<file path="src/rtl/ca_8queen.sv">
// N-queens solver: row-by-row backtracking search for the first solution in
// lexicographic order, then streams the board one one-hot row per cycle.
module ca_8queen #(
  parameter int N = 8
) (
  input  logic         clk,
  input  logic         reset,
  input  logic         start,
  output logic         No_Answer,
  output logic         done,
  output logic [0:N-1] out_last
);

  typedef enum logic [2:0] {IDLE, SEARCH, OUT, FINISH, NOANS} state_t;

  localparam logic [3:0] N_CNT = 4'(N);
  localparam logic [3:0] LAST  = 4'(N - 1);

  state_t         state, state_nxt;
  logic [3:0]     row, row_nxt;
  logic [3:0]     col, col_nxt;
  logic [3:0]     kidx, kidx_nxt;
  logic [3*N-1:0] pos, pos_nxt;
  logic           done_nxt, no_ans_nxt, safe;
  logic [0:N-1]   out_nxt;

  function automatic logic [2:0] pos_at(input logic [3*N-1:0] p, input logic [3:0] idx);
    pos_at = 3'd0;
    for (int i = 0; i < N; i++)
      if (idx == 4'(i)) pos_at = p[3*i +: 3];
  endfunction

  function automatic logic [0:N-1] onehot(input logic [3:0] cidx);
    onehot = '0;
    for (int i = 0; i < N; i++)
      if (cidx == 4'(i)) onehot[i] = 1'b1;
  endfunction

  // Candidate is safe when no queen in an earlier row shares its column or diagonal.
  function automatic logic is_safe(input logic [3*N-1:0] p, input logic [3:0] r,
                                   input logic [3:0] c);
    int pk, cc, d;
    is_safe = 1'b1;
    for (int i = 0; i < N; i++) begin
      if (4'(i) < r) begin
        pk = int'(p[3*i +: 3]);
        cc = int'(c);
        d  = (pk > cc) ? pk - cc : cc - pk;
        if (pk == cc || d == int'(r) - i) is_safe = 1'b0;
      end
    end
  endfunction

  always_comb begin
    state_nxt  = state;
    row_nxt    = row;
    col_nxt    = col;
    kidx_nxt   = kidx;
    pos_nxt    = pos;
    done_nxt   = done;
    no_ans_nxt = No_Answer;
    out_nxt    = out_last;
    safe       = is_safe(pos, row, col);
    case (state)
      IDLE: begin
        done_nxt   = 1'b0;
        no_ans_nxt = 1'b0;
        out_nxt    = '0;
        if (start) begin
          row_nxt   = 4'd0;
          col_nxt   = 4'd0;
          state_nxt = SEARCH;
        end
      end
      SEARCH: begin
        if (col == N_CNT) begin
          if (row == 4'd0) begin
            state_nxt  = NOANS;
            no_ans_nxt = 1'b1;
          end else begin
            row_nxt = row - 4'd1;
            col_nxt = {1'b0, pos_at(pos, row - 4'd1)} + 4'd1;
          end
        end else if (safe) begin
          for (int i = 0; i < N; i++)
            if (row == 4'(i)) pos_nxt[3*i +: 3] = col[2:0];
          if (row == LAST) begin
            // Row 0 may be the one being written this cycle when N is 1.
            state_nxt = OUT;
            kidx_nxt  = 4'd0;
            done_nxt  = 1'b1;
            out_nxt   = onehot((row == 4'd0) ? col : {1'b0, pos_at(pos, 4'd0)});
          end else begin
            row_nxt = row + 4'd1;
            col_nxt = 4'd0;
          end
        end else begin
          col_nxt = col + 4'd1;
        end
      end
      OUT: begin
        if (kidx == LAST) begin
          state_nxt = FINISH;
        end else begin
          kidx_nxt = kidx + 4'd1;
          out_nxt  = onehot({1'b0, pos_at(pos, kidx + 4'd1)});
        end
      end
      FINISH: begin
        if (!start) begin
          state_nxt = IDLE;
          done_nxt  = 1'b0;
          out_nxt   = '0;
        end
      end
      NOANS: begin
        if (!start) begin
          state_nxt  = IDLE;
          no_ans_nxt = 1'b0;
        end
      end
      default: state_nxt = IDLE;
    endcase
  end

  always_ff @(posedge clk or negedge reset) begin
    if (!reset) begin
      state     <= IDLE;
      row       <= 4'd0;
      col       <= 4'd0;
      kidx      <= 4'd0;
      pos       <= '0;
      done      <= 1'b0;
      No_Answer <= 1'b0;
      out_last  <= '0;
    end else begin
      state     <= state_nxt;
      row       <= row_nxt;
      col       <= col_nxt;
      kidx      <= kidx_nxt;
      pos       <= pos_nxt;
      done      <= done_nxt;
      No_Answer <= no_ans_nxt;
      out_last  <= out_nxt;
    end
  end

endmodule

</file>
<file path="config.mk">
export PLATFORM = asap7
export DESIGN_NAME = ca_8queen
export DESIGN_NICKNAME = d
export VERILOG_FILES = /design/src/rtl/ca_8queen.sv
export SDC_FILE = /design/constraint.sdc
export NUM_CORES = 1
export LEC_CHECK = 0
export BUFFER_PORTS_ARGS = -buffer_cell BUFx2_ASAP7_75t_R
export CELL_PAD_IN_SITES_DETAIL_PLACEMENT = 1
export CELL_PAD_IN_SITES_GLOBAL_PLACEMENT = 1
export CORE_MARGIN = 2
export CORE_UTILIZATION = 30
export CORNER = BC
export DETAILED_ROUTE_END_ITERATION = 8
export PLACE_DENSITY = 0.61
export SLEW_MARGIN = 20
export SYNTH_ARGS = -nofsm -noshare
export SYNTH_HDL_FRONTEND = slang
export SYNTH_SLANG_ARGS = --single-unit
</file>
<file path="constraint.sdc">
# times in ps, capacitances in fF
create_clock -name clk -period 510 [get_ports clk]
set_input_delay 25.5 -clock clk [delete_from_list [all_inputs] [get_ports clk]]
set_output_delay 25.5 -clock clk [all_outputs]
set_load 10 [all_outputs]
</file>
* After elaboration in Yosys (flattened, before gate mapping)
Cells that the tools add are included.
Operators by class: reduce and logical (&&, ||, !) cells 35, bitwise logic cells 1, mux-type cells 100, magnitude comparators 16, equality and inequality tests 74, add/sub/neg operators 28
Operator list (count):
- equality test 32 x 5 -> 1 bit | 8
- two-way mux 32 bit | 8
- two-way mux 3 bit | 28
- equality test 4 x 3 -> 1 bit, second input constant | 17
- two-way mux 4 bit | 14
- two-way mux 8 bit | 5
- AND reduction 4 bit | 10
- subtractor 3 x 4 -> 5 bit | 8
- subtractor 4 x 3 -> 5 bit | 8
- two-way mux 1 bit | 38
- equality test 4 x 2 -> 1 bit, second input constant | 8
- equality test 4 bit | 8
- greater-than comparator 3 x 4 -> 1 bit | 8
- case mux 8 bit (4 select lines) | 1
- case mux 4 bit (2 select lines) | 3
- != test 2 bit, second input constant | 11
- subtractor 4 x 3 -> 5 bit, second input constant | 4
- equality test 4 x 1 -> 1 bit, second input constant | 4
- logical NOT 4 bit | 4
- less-than comparator 3 x 4 -> 1 bit, first input constant | 4
- equality test 3 bit, second input constant | 5
- != test 3 bit, second input constant | 5
- AND reduction 5 bit | 3
- adder 4 x 1 -> 4 bit, second input constant | 3
- 20 further kinds | 39
Storage, ports and cells: logic and storage cells 269, register bits 49, output and inout port bits 10, input port bits 3

* Depth between registers and ports, before layout
Gate-level depths: netlist (run 1).
depth in word-level cells 23, mapped depth 19, gate-level depth less buffers 15

* Worst setup path before layout (run 1)
OpenSTA, ideal clock, no wires.
kind reg-to-reg, start register col[1], end register pos[13], clock period less this slack 451.2 ps, cell stages (with the launch flop) 17, slack 58.8 ps, arrival time 436.4 ps, cells stage by stage DFFASRHQNx1 > BUFx6f > INVx6 > BUFx2 > FAx1 > AOI21x1 > OA211x2 > AOI211x1 > XOR2x2 > OR4x1 > AO221x1 > AND5x2 > NAND3x2 > OR5x1 > BUFx3 > NAND2x1 > OA21x2
Between the ends: longest elaborated chain between the ends 21, elaborated cells between the ends (all ways) 75, classes of those cells add/sub (16); order compare (8); eq/ne (17); mux (24); bitwise (1); reduce/logical (9)
Ends and longest elaborated chain:
- start, declared | RTL line 21 | logic [3:0] col, col_nxt;
- start signal, assigned | RTL line 139 | col <= col_nxt;
- subtractor 4 x 3 -> 5 bit (tied with other cells) | RTL line 48 | d = (pk > cc) ? pk - cc : cc - pk;
- two-way mux 32 bit | RTL line 48
- equality test 32 x 5 -> 1 bit | RTL line 49 | if (pk == cc || d == int'(r) - i) is_safe = 1'b0;
- logical OR 1 bit | RTL line 49
- two-way mux 1 bit | RTL line 49
- two-way mux 1 bit | RTL line 45 | if (4'(i) < r) begin
- two-way mux 1 bit | RTL line 49
- two-way mux 1 bit | RTL line 45
- [5 not listed]
- two-way mux 1 bit | RTL line 45
- two-way mux 1 bit | RTL line 49
- two-way mux 1 bit | RTL line 45
- two-way mux 1 bit | RTL line 49
- two-way mux 1 bit | RTL line 45
- two-way mux 1 bit | RTL line 49
- two-way mux 1 bit | RTL line 45
- AND reduction 4 bit (no line)
- end signal, assigned | RTL line 141 | pos <= pos_nxt;
- end, declared | RTL line 23 | logic [3*N-1:0] pos, pos_nxt;
Parallel ways exist; a longest one is shown, timed or not. A chain may end at the register's enable or synchronous reset.

* Final worst setup path (run 1)
start register pos[15], end register out_last[3] (netlist name)
Between the ends: longest elaborated chain between the ends 12, elaborated cells between the ends (all ways) 24, classes of those cells add/sub (2); order compare (1); eq/ne (4); mux (15); reduce/logical (2)
Ends and longest elaborated chain:
- subtractor 4 x 3 -> 5 bit (tied with other cells) | RTL line 48
- two-way mux 32 bit | RTL line 48
- equality test 32 x 5 -> 1 bit | RTL line 49
- logical OR 1 bit | RTL line 49
- two-way mux 1 bit | RTL line 49
- two-way mux 1 bit | RTL line 45
- two-way mux 1 bit | RTL line 49
- two-way mux 1 bit | RTL line 45
- two-way mux 1 bit | RTL line 49
- two-way mux 1 bit | RTL line 45
- != test 2 bit (no line)
- AND reduction 6 bit (no line)
- end signal, assigned | RTL line 144 | out_last <= out_nxt;
- end, declared | RTL line 11 | output logic [0:N-1] out_last
Parallel ways exist; a longest one is shown, timed or not. The select of a mux whose other input is x is not followed.

==> results of run 1 <==
## flip-flops by register name, summed over array words and instances, names as in the netlist
name / flops
col: 4
state: 3
row: 4
pos: 24
kidx: 4
out_last: 8
done: 1
No_Answer: 1
## metrics by stage
stage | power (µW) | hold WS (ps) | area [µm²] | setup slack, ps | instances
4_1_cts | 2280 | 1.12 | 95.6 | 79.4 | 904
3_5_place_dp | 2190 | 39.5 | 94.5 | 82.3 | 896
5_1_grt | 2360 | 1.34 | 95.6 | 65.6 | 904
2_1_floorplan | 2030 | 8.60 | 93.7 | 58.8 | 801
6_report | 2270 | 3.31 | 95.6 | 80.9 | 904
3_3_place_gp | 2190 | 39.7 | 94.5 | 86.4 | 896
## routing by layer
metal / vias to the layer above / GRT usage / share of wire
M1: 2597 / - / -
M2: 4188 / 0.149 / 0.43
M3: 240 / 0.132 / 0.51
M4: 16 / 0.00684 / 0.045
M5: 0 / 0.00881 / 0.013
M6: 0 / 0 / 0
M7: - / 0 / 0
## cells by family (layout without fill, tap and decap cells)
group,Yosys count,count (layout),synth area share
AND/OR/NAND/NOR,260,260,0.268
AO/OA/AOI/OAI,231,231,0.296
adder cells (fa/ha/maj),13,13,0.0282
flip-flops,49,49,0.203
XOR/XNOR,62,62,0.109
other,1,49,0.000477
buffers and inverters,137,112,0.0958
## power groups by stage
stage               Sequential [µW]  Clock [µW]  Combinational (µW)
global placement                362           0                1820
detailed placement              362           0                1830
global route                    365        97.3                1900
finish                          357        90.7                1830
floorplan                       270           0                1770
CTS                             357        93.8                1830
## placed cells by master, fill, tap and decap left out, drive strengths merged, types with 34 or more instances in the layout
cell type / count
INV: 77
OR3: 44
OA21: 57
BUF: 34
AO21: 65
NAND2: 73
DFFASRHQN: 49
AND3: 34
XNOR2: 45
TIEHI: 49
## tightest hold or removal path: stages
cell and delay (ps):
BUFx2 13, AND4x1 13, AO21x1 12
## cell type report
type | count | area [µm²] | area share
clock buffers | 5 | 0.510 | 0.00534
clock inverters | 3 | 0.525 | 0.00549
inverters | 75 | 3.38 | 0.0354
multi-input cells | 566 | 64.2 | 0.672
flip-flops and latches | 49 | 18.6 | 0.194
well taps | 128 | 3.73 | 0.0391
tie cells | 49 | 2.14 | 0.0224
repair buffers | 29 | 2.48 | 0.0259
## worst max path at each step
stage | from | end | cells after the start
final | pos[15] | out_last[3] | 15
after CTS | pos[15] | out_last[0] | 15
after global placement | pos[15] | out_last[3] | 15
after floorplan | col[1] | pos[13] | 16
after global routing | col[2] | out_last[5] | 12
after detailed placement | pos[15] | out_last[0] | 15
==> impl_metrics.py, run 1 <==
metrics = {
    "status": {
        "outcome": "finished, final reports clean",
    },
    "setup_path": {
        "critPathMaxStageDelay_ps": 62,
        "crit_top_cell": "INVx1",
        "r2r-end": "out_last[3]",
        "critPathKind": "reg -> reg",
        "r2r_cells": 15,
        "worstPathMaxFanout": 10,
        "cp_top_family": "simple AND/OR/NAND/NOR gates",
        "path_cells": "INVx1 > AND2x2 > INVx1 > FAx1 > AOI21x1 > OA211x2 > AOI211x1 > XOR2x2 > OR4x1 > AO221x1 > AND5x2 > AO21x1 > AND4x1 > NAND2x2 > OA21x2",
        "cp.required_ps": 547,
        "crit_buf_inv": 2,
        "crit_arrival_ps": 466,
        "cp-end-kind": "flip-flop",
        "slowest_stage": "DFFASRHQNx1",
        "worst_setup_path_start_kind": "flip-flop",
        "rrSetupSlack_ps": 81,
        "rr_startpoint": "pos[15]",
    },
    "layout": {
        "nets": 790,
        "fillers": 1706,
        "drive_above_1_share": 0.327,
        "diodes": 0,
        "area_delta_synth_final_pct": 4.31,
        "utilization": 0.318,
    },
    "global_routing": {
        "grt_pass1_vias": 6346,
        "grt_use_total": 0.0618,
        "grt.overflow.total": 0,
        "grt_pass1_wl_mm": 3.61,
        "grt_max_degree": 50,
    },
    "clocking": {
        "hold_buffers": 0,
        "h-tree-depth": 2,
        "postCtsSetupRepairBufs": 0,
        "clock_latency_ps": 49,
        "cts_tree": "done",
        "cts_buffers": 5,
        "cts_buffer_depth": 2,
        "cts_resized": 0,
        "clkTransAtPathRegs_ps": 25,
        "cts_sinks": 49,
        "root_buffer": "BUFx4",
    },
    "timing": {
        "setup_viol": 0,
        "min_period_ps": 429,
        "fin_crit_sh": 0.841,
        "tightestPinTransition_ps": 184,
        "hold_viol_final": 0,
        "clock.fmax_ghz": 2.33,
        "clock_skew_ps": 5.53,
        "rsz0062_at_grt": "false",
        "slew_headroom": 0.426,
        "tns_ps": 0,
        "drv_slew": 0,
    },
    "power": {
        "swShare": 0.492,
        "ir_worst_vdd_uv": 3520,
        "p_per_area_nw_per_um2": 23800,
        "clockPowerShare": 0.040,
        "seq_power_share": 0.157,
        "power_leakage_uw": 0.0569,
        "internal_power_uw": 1160,
        "power_switching_uw": 1120,
        "power_frac_comb": 0.803,
    },
    "logic_synthesis": {
        "netlist_area_um2": 91.6,
        "synth.distinct_cells": 51,
        "ys.flop_type": "DFFASRHQNx1",
        "synthArstFlopShare": 1.00,
        "synth.yosys.seq_area_share": 0.203,
        "yosys-top-cells-area": "DFFASRHQNx1, XNOR2x2, NAND2x1",
        "yosys_warnings": 1,
        "syn_area_per_cell_um2": 0.122,
        "yosys-top-cells-count": "INVx1, NAND2x1, AO21x1",
        "synthCells": 753,
        "yosysTopAreaCell": "DFFASRHQNx1",
        "yosysTopAreaCellShare": 0.203,
        "ys_seq_elements": 49,
    },
    "worst_hold_path": {
        "hold_start": "start",
        "hold_depth": 3,
        "hp-class": "in -> reg",
        "holdPathEnd": "state[2]",
    },
    "floorplan": {
        "coreArea_um2": 300,
        "ios": 13,
        "die_w_um": 21.5,
        "num_rows": 64,
        "start_util": 0.305,
        "dieArea_um2": 461,
        "die_y_um": 21.5,
    },
    "drt": {
        "drc_errors": 0,
        "wirelength_mm": 2.40,
        "drt_first_pass_iters": 4,
        "routed-via-count": 7041,
        "wl_per_cell_um": 2.65,
        "drt-m2-wl_mm": 1.03,
        "via_per_inst": 7.79,
        "route.m3.wl_mm": 1.23,
        "drt_iter0_markers": 174,
        "wl_m4_um": 107,
        "ant_nets": 0,
    },
    "placed_design": {
        "place_congestion": 0.568,
        "dp_hpwl_mm": 1.76,
        "place.port_buffers": 12,
    },
    "run": {
        "maxCapViolCount": 0,
    },
}
Note: power is estimated with default switching activity, not from simulation.
==> run 2: changes to the inputs <==
- ABC_AREA: default -> 1
- PLACE_DENSITY: 0.61 -> 0.63
- clock period: 510 -> 350 ps (I/O delays scaled with it)
==> impl_metrics.py, run 2 <==
metrics = {
    "status": {
        "outcome": "finished, violations left",
        "failed_checks": "setup timing",
    },
    "global_routing": {
        "grt_pass1_wl_mm": 4.11,
        "grt_max_degree": 50,
        "grt_use_total": 0.0637,
        "grt.overflow.total": 0,
        "grt_pass1_vias": 7413,
    },
    "setup_path": {
        "worst_setup_path_start_kind": "flip-flop",
        "cp-end-kind": "flip-flop",
        "r2r-end": "row[2]",
        "crit_arrival_ps": 386,
        "critPathKind": "reg -> reg",
        "cp.required_ps": 383,
        "rr_startpoint": "col[0]",
        "crit_end": "row[2]",
        "worstPathMaxFanout": 6,
        "critPathLaunch": "col[0]",
        "rrSetupSlack_ps": -3,
        "r2r_cells": 21,
    },
    "clocking": {
        "h-tree-depth": 2,
        "root_buffer": "BUFx4",
        "clock_latency_ps": 47,
        "cts_buffer_depth": 2,
        "clkTransAtPathRegs_ps": 24,
        "cts_buffers": 5,
        "cts_tree": "done",
        "cts_sinks": 49,
    },
    "logic_synthesis": {
        "netlist_area_um2": 102,
        "synth_most_common_cell": "NAND2x1",
        "synthArstFlopShare": 1.00,
        "synthCells": 901,
        "synth.distinct_cells": 43,
        "yosysTopAreaCellShare": 0.182,
        "ys.flop_type": "DFFASRHQNx1",
        "synth.yosys.seq_area_share": 0.182,
        "ys_seq_elements": 49,
        "yosysTopAreaCell": "DFFASRHQNx1",
        "syn_area_per_cell_um2": 0.113,
        "synthSimpleGateAreaFrac": 0.428,
        "synth-compound-area-share": 0.209,
        "synth_comb_area_leader": "simple AND/OR/NAND/NOR gates",
        "synth-adder-area-share": 0.0265,
        "yosys-top-cells-area": "DFFASRHQNx1, NAND2x1, NOR2x1",
        "yosys-top-cells-count": "NAND2x1, INVx1, NOR2x1",
        "yosys_warnings": 1,
        "synth_xor_area_frac": 0.0581,
    },
    "layout": {
        "area_delta_synth_final_pct": 19.5,
        "largest_reg_flops": 24,
        "final_cell_mix": "NAND2x1, INVx1, NOR2x1",
        "top_register": "pos",
        "nets": 1081,
        "diodes": 0,
        "layout_commonest_cell": "NAND2x1",
        "reg_top3": "pos x24, out_last x8",
        "drive_above_1_share": 0.274,
        "final_cells": 1201,
        "utilization": 0.368,
        "fillers": 2097,
    },
    "timing": {
        "slew_headroom": 0.472,
        "rsz0062_at_grt": "true",
        "hold_viol_final": 0,
        "setup_viol": 8,
        "fin_crit_sh": 1.01,
        "clock_skew_ps": 4.43,
        "fin_ws_ps": -2.81,
        "clock.fmax_ghz": 2.83,
        "min_period_ps": 353,
        "tightestPinTransition_ps": 169,
        "drv_slew": 0,
    },
    "drt": {
        "ant_nets": 0,
        "wl_m4_um": 135,
        "route.m3.wl_mm": 1.48,
        "drt-m2-wl_mm": 1.13,
        "wirelength_mm": 2.78,
        "maxUsedRoutingLayer": "M5",
        "drt_first_pass_iters": 3,
        "wl_per_cell_um": 2.31,
        "via_per_inst": 6.78,
        "drt_iter0_markers": 113,
        "drc_errors": 0,
        "routed-via-count": 8145,
    },
    "placed_design": {
        "place.port_buffers": 12,
        "dp_cells": 1141,
        "place_congestion": 0.582,
        "dp_hpwl_mm": 2.21,
    },
    "floorplan": {
        "num_rows": 67,
        "die_y_um": 22.5,
        "dieArea_um2": 504,
        "ios": 13,
        "start_util": 0.308,
        "die_w_um": 22.5,
        "coreArea_um2": 332,
    },
    "worst_hold_path": {
        "hp-class": "in -> async",
    },
    "run": {
        "maxCapViolCount": 0,
    },
    "power": {
        "p_per_area_nw_per_um2": 32400,
        "total_power_uw": 3960,
        "ir_worst_vdd_uv": 5600,
        "power_leakage_uw": 0.0810,
    },
}
[run 2: cell count changes after synthesis, moves of 43 or more]
cell     previous run  this run
NAND2x1            72       163
OR3x1              44         1
INVx1              72       126
OAI21x1            18        71
AOI21x1             9        61
NOR2x1             20       125
OA21x2             57         6
[run 2: repair_timing]
item / in CTS / in global routing
gates resized for setup: 7 / 46
pin swaps: 9 / 49
hold buffers: 1 / 0
setup endpoints to repair: 33 / 43
hold endpoints to repair: 1 / 0
cloned: 1 / 3
setup buffers: 13 / 35
[run 2: how the worst min path moves through the flow]
stage	from	end	slack, ps
2_1_floorplan	reset	No_Answer	0.6
3_3_place_gp	done	done	45
3_5_place_dp	done	done	45
4_1_cts	reset	out_last[4]	3
5_1_grt	reset	out_last[4]	4
6_report	reset	out_last[4]	0.04
[run 2: kinds of logic (layout without fill, tap and decap cells)]
kind of cell	after synthesis	count (layout)
buffers and inverters	173	291
AOI/OAI and AO/OA	187	187
DFF	49	49
xor gates and xnor gates	37	37
other	1	49
adders and majority gates	14	14
and+or+nand+nor	440	440
[run 2: power by group]
group	total, µW	internal (µW)	leakage [µW]	switching, µW
clock network	119	41.9	0.000554	77.4
logic	3490	1420	0.0753	2070
registers	349	269	0.00517	80.1
total	3960	1730	0.0810	2220
[run 2: area by class of cell]
cell class,instances,area (µm²),area share
clock buffer,6,0.583,0.00477
clock inverter,2,0.175,0.00143
inverter,135,6.28,0.0514
multi-input combinational,678,75.9,0.621
sequential,49,18.6,0.152
tap,134,3.91,0.0320
tie,49,2.14,0.0175
timing repair buffer,147,14.5,0.119
timing repair inverter,1,0.0583,0.000477
[run 2: stage by stage]
step	cell area [µm²]	TNS, ps	hold slack, ps	setup slack, ps
detailed placement	114	-35.7	45.3	-4.11
global route	122	-321	4.19	-12.4
CTS	116	-0.727	3.50	-0.205
finish	122	-14.7	0.0431	-2.81
floorplan	105	-1255	0.597	-41.7
global placement	114	-10.1	45.5	-2.06
[run 2: critical path: stages (launching register included)]
cell and delay [ps]:
DFFASRHQNx1 49, BUFx3 21, INVx5 10, BUFx6f 14, NOR2x2 8, FAx1 36
BUFx3 19, INVx2 7, NAND2x2 7, NAND3x1 17, AOI21x1 11, NAND2x1 10
AOI21x1 10, AOI21x1 12, NAND2x1 10, NOR2x1 13, NAND2x2 11, BUFx6f 18
NAND2x2 12, BUFx6f 18, AOI21x1 8, AOI21x1 11
[run 2: metal layers]
metal,global-route usage,vias to the layer above
M1,-,3152
M2,0.148,4698
M3,0.140,273
M4,0.00864,22
M5,0.00710,0
M6,0.000121,0
M7,0.000222,-
==> run 3: changes to the inputs <==
- CORE_ASPECT_RATIO: default -> 1.25
==> impl_metrics.py, run 3 (same netlist as run 2, synthesis figures left out) <==
metrics = {
    "floorplan": {
        "die_y_um": 24.6,
        "start_util": 0.307,
        "dieArea_um2": 505,
        "coreArea_um2": 332,
        "ios": 13,
        "num_rows": 75,
        "die_w_um": 20.5,
    },
    "timing": {
        "setup_viol": 1,
        "rsz0062_at_grt": "true",
        "tightestPinTransition_ps": 174,
        "clock_skew_ps": 5.82,
        "hold_viol_final": 0,
        "min_period_ps": 350,
        "fin_ws_ps": -0.0518,
        "clock.fmax_ghz": 2.86,
        "drv_slew": 0,
        "fin_crit_sh": 1.00,
        "slew_headroom": 0.456,
    },
    "drt": {
        "via_per_inst": 6.59,
        "route.m3.wl_mm": 1.61,
        "wirelength_mm": 2.76,
        "drt_first_pass_iters": 4,
        "drc_errors": 0,
        "drt_iter0_markers": 131,
        "wl_m4_um": 115,
        "wl_per_cell_um": 2.21,
        "drt-m2-wl_um": 989,
        "ant_nets": 0,
        "routed-via-count": 8234,
    },
    "setup_path": {
        "cp-end-kind": "flip-flop",
        "r2r-end": "out_last[5]",
        "rrSetupSlack_ps": -0.05,
        "r2r_cells": 18,
        "worst_setup_path_start_kind": "flip-flop",
        "critPathKind": "reg -> reg",
        "crit_arrival_ps": 384,
        "rr_startpoint": "col[0]",
        "cp.required_ps": 384,
        "worstPathMaxFanout": 8,
    },
    "clocking": {
        "clkTransAtPathRegs_ps": 23,
        "cts_buffer_depth": 2,
        "h-tree-depth": 2,
        "clock_latency_ps": 48,
        "cts_tree": "done",
        "root_buffer": "BUFx4",
        "cts_buffers": 5,
        "cts_sinks": 49,
    },
    "placed_design": {
        "place_congestion": 0.594,
        "place.port_buffers": 12,
        "dp_cells": 1198,
        "dp_hpwl_mm": 2.27,
    },
    "worst_hold_path": {
        "hp-class": "in -> async",
    },
    "layout": {
        "diodes": 0,
        "final_cell_mix": "NAND2x1, BUFx3, INVx1",
        "final_cells": 1250,
        "nets": 1114,
        "area_delta_synth_final_pct": 24.1,
        "layout_commonest_cell": "NAND2x1",
        "largest_reg_flops": 24,
        "reg_top3": "pos x24, out_last x8",
        "drive_above_1_share": 0.304,
        "top_register": "pos",
    },
    "power": {
        "total_power_uw": 4130,
        "ir_worst_vdd_uv": 9980,
        "p_per_area_nw_per_um2": 32500,
        "power_leakage_uw": 0.0864,
    },
    "global_routing": {
        "grt_max_degree": 50,
        "grt_use_total": 0.0646,
        "grt_pass1_wl_mm": 4.20,
        "grt.overflow.total": 0,
        "grt_pass1_vias": 7919,
    },
    "status": {
        "failed_checks": "setup timing",
        "outcome": "finished, violations left",
    },
    "run": {
        "maxCapViolCount": 0,
    },
}
[run 3: area by class of cell]
class,instances,area [µm²]
Fill cell,2141,206
Timing Repair Buffer,181,18.2
Tie cell,49,2.14
Sequential cell,49,18.6
Inverter,135,6.31
Clock buffer,6,0.744
Clock inverter,2,0.394
Tap cell,150,4.37
Multi-Input combinational cell,678,76.1
[run 3: worst max path at each step]
stage	start	endpoint	slack (ps)	cells past startpoint
after floorplan	col[1]	pos[7]	-42	19
after global placement	col[0]	pos[14]	-8	17
after detailed placement	col[0]	pos[20]	-14	17
after CTS	col[1]	row[2]	0.07	20
after global routing	col[0]	out_last[4]	-14	18
final	col[0]	out_last[5]	-0.05	18
[run 3: what timing repair did]
item                       in CTS  in global routing
setup endpoints to repair      42                 43
resized for setup               7                 75
hold buffers                    1                  0
gates cloned                    0                  2
setup buffers                  11                 31
pin swaps                       9                 37
hold endpoints to repair        1                  0
[run 3: metal layers]
metal,up-vias,share of wire,track usage
M7,-,0,0
M6,0,0,0
M5,0,0.014,0.00853
M4,20,0.042,0.00785
M3,218,0.58,0.160
M2,4777,0.36,0.129
M1,3219,-,-
[run 3: metrics by stage]
step	utilization	area, µm²	hold WS [ps]	TNS, ps	setup slack [ps]
CTS	0.362	120	5.46	0	0.0659
detailed placement	0.355	118	46.1	-274	-14.2
global route	0.382	127	3.27	-233	-13.7
global placement	0.355	118	46.2	-118	-8.25
floorplan	-	105	0.597	-1255	-41.7
finish	0.382	127	0.600	-0.0518	-0.0518
[run 3: critical path: stages (launching register included)]
cell and delay, ps:
DFFASRHQNx1 56, BUFx6f 22, BUFx6f 16, NAND2x2 11, FAx1 40, BUFx3 21, NOR2x2 8, OAI21x1 11
NAND3x1 9, OAI21x1 14, BUFx3 16, NAND2x1 7, NAND2x1 10, NOR2x1 9, NAND2x1 14, OAI21x1 15
NAND3x2 30, NOR2x1 16, NOR2x1 9
[run 3: power by group]
| group | internal, µW | switching [µW] |
|---|---|---|
| combinational | 1530 | 2110 |
| sequential | 269 | 75.9 |
| clock | 58.4 | 79.3 |
| total | 1860 | 2260 |
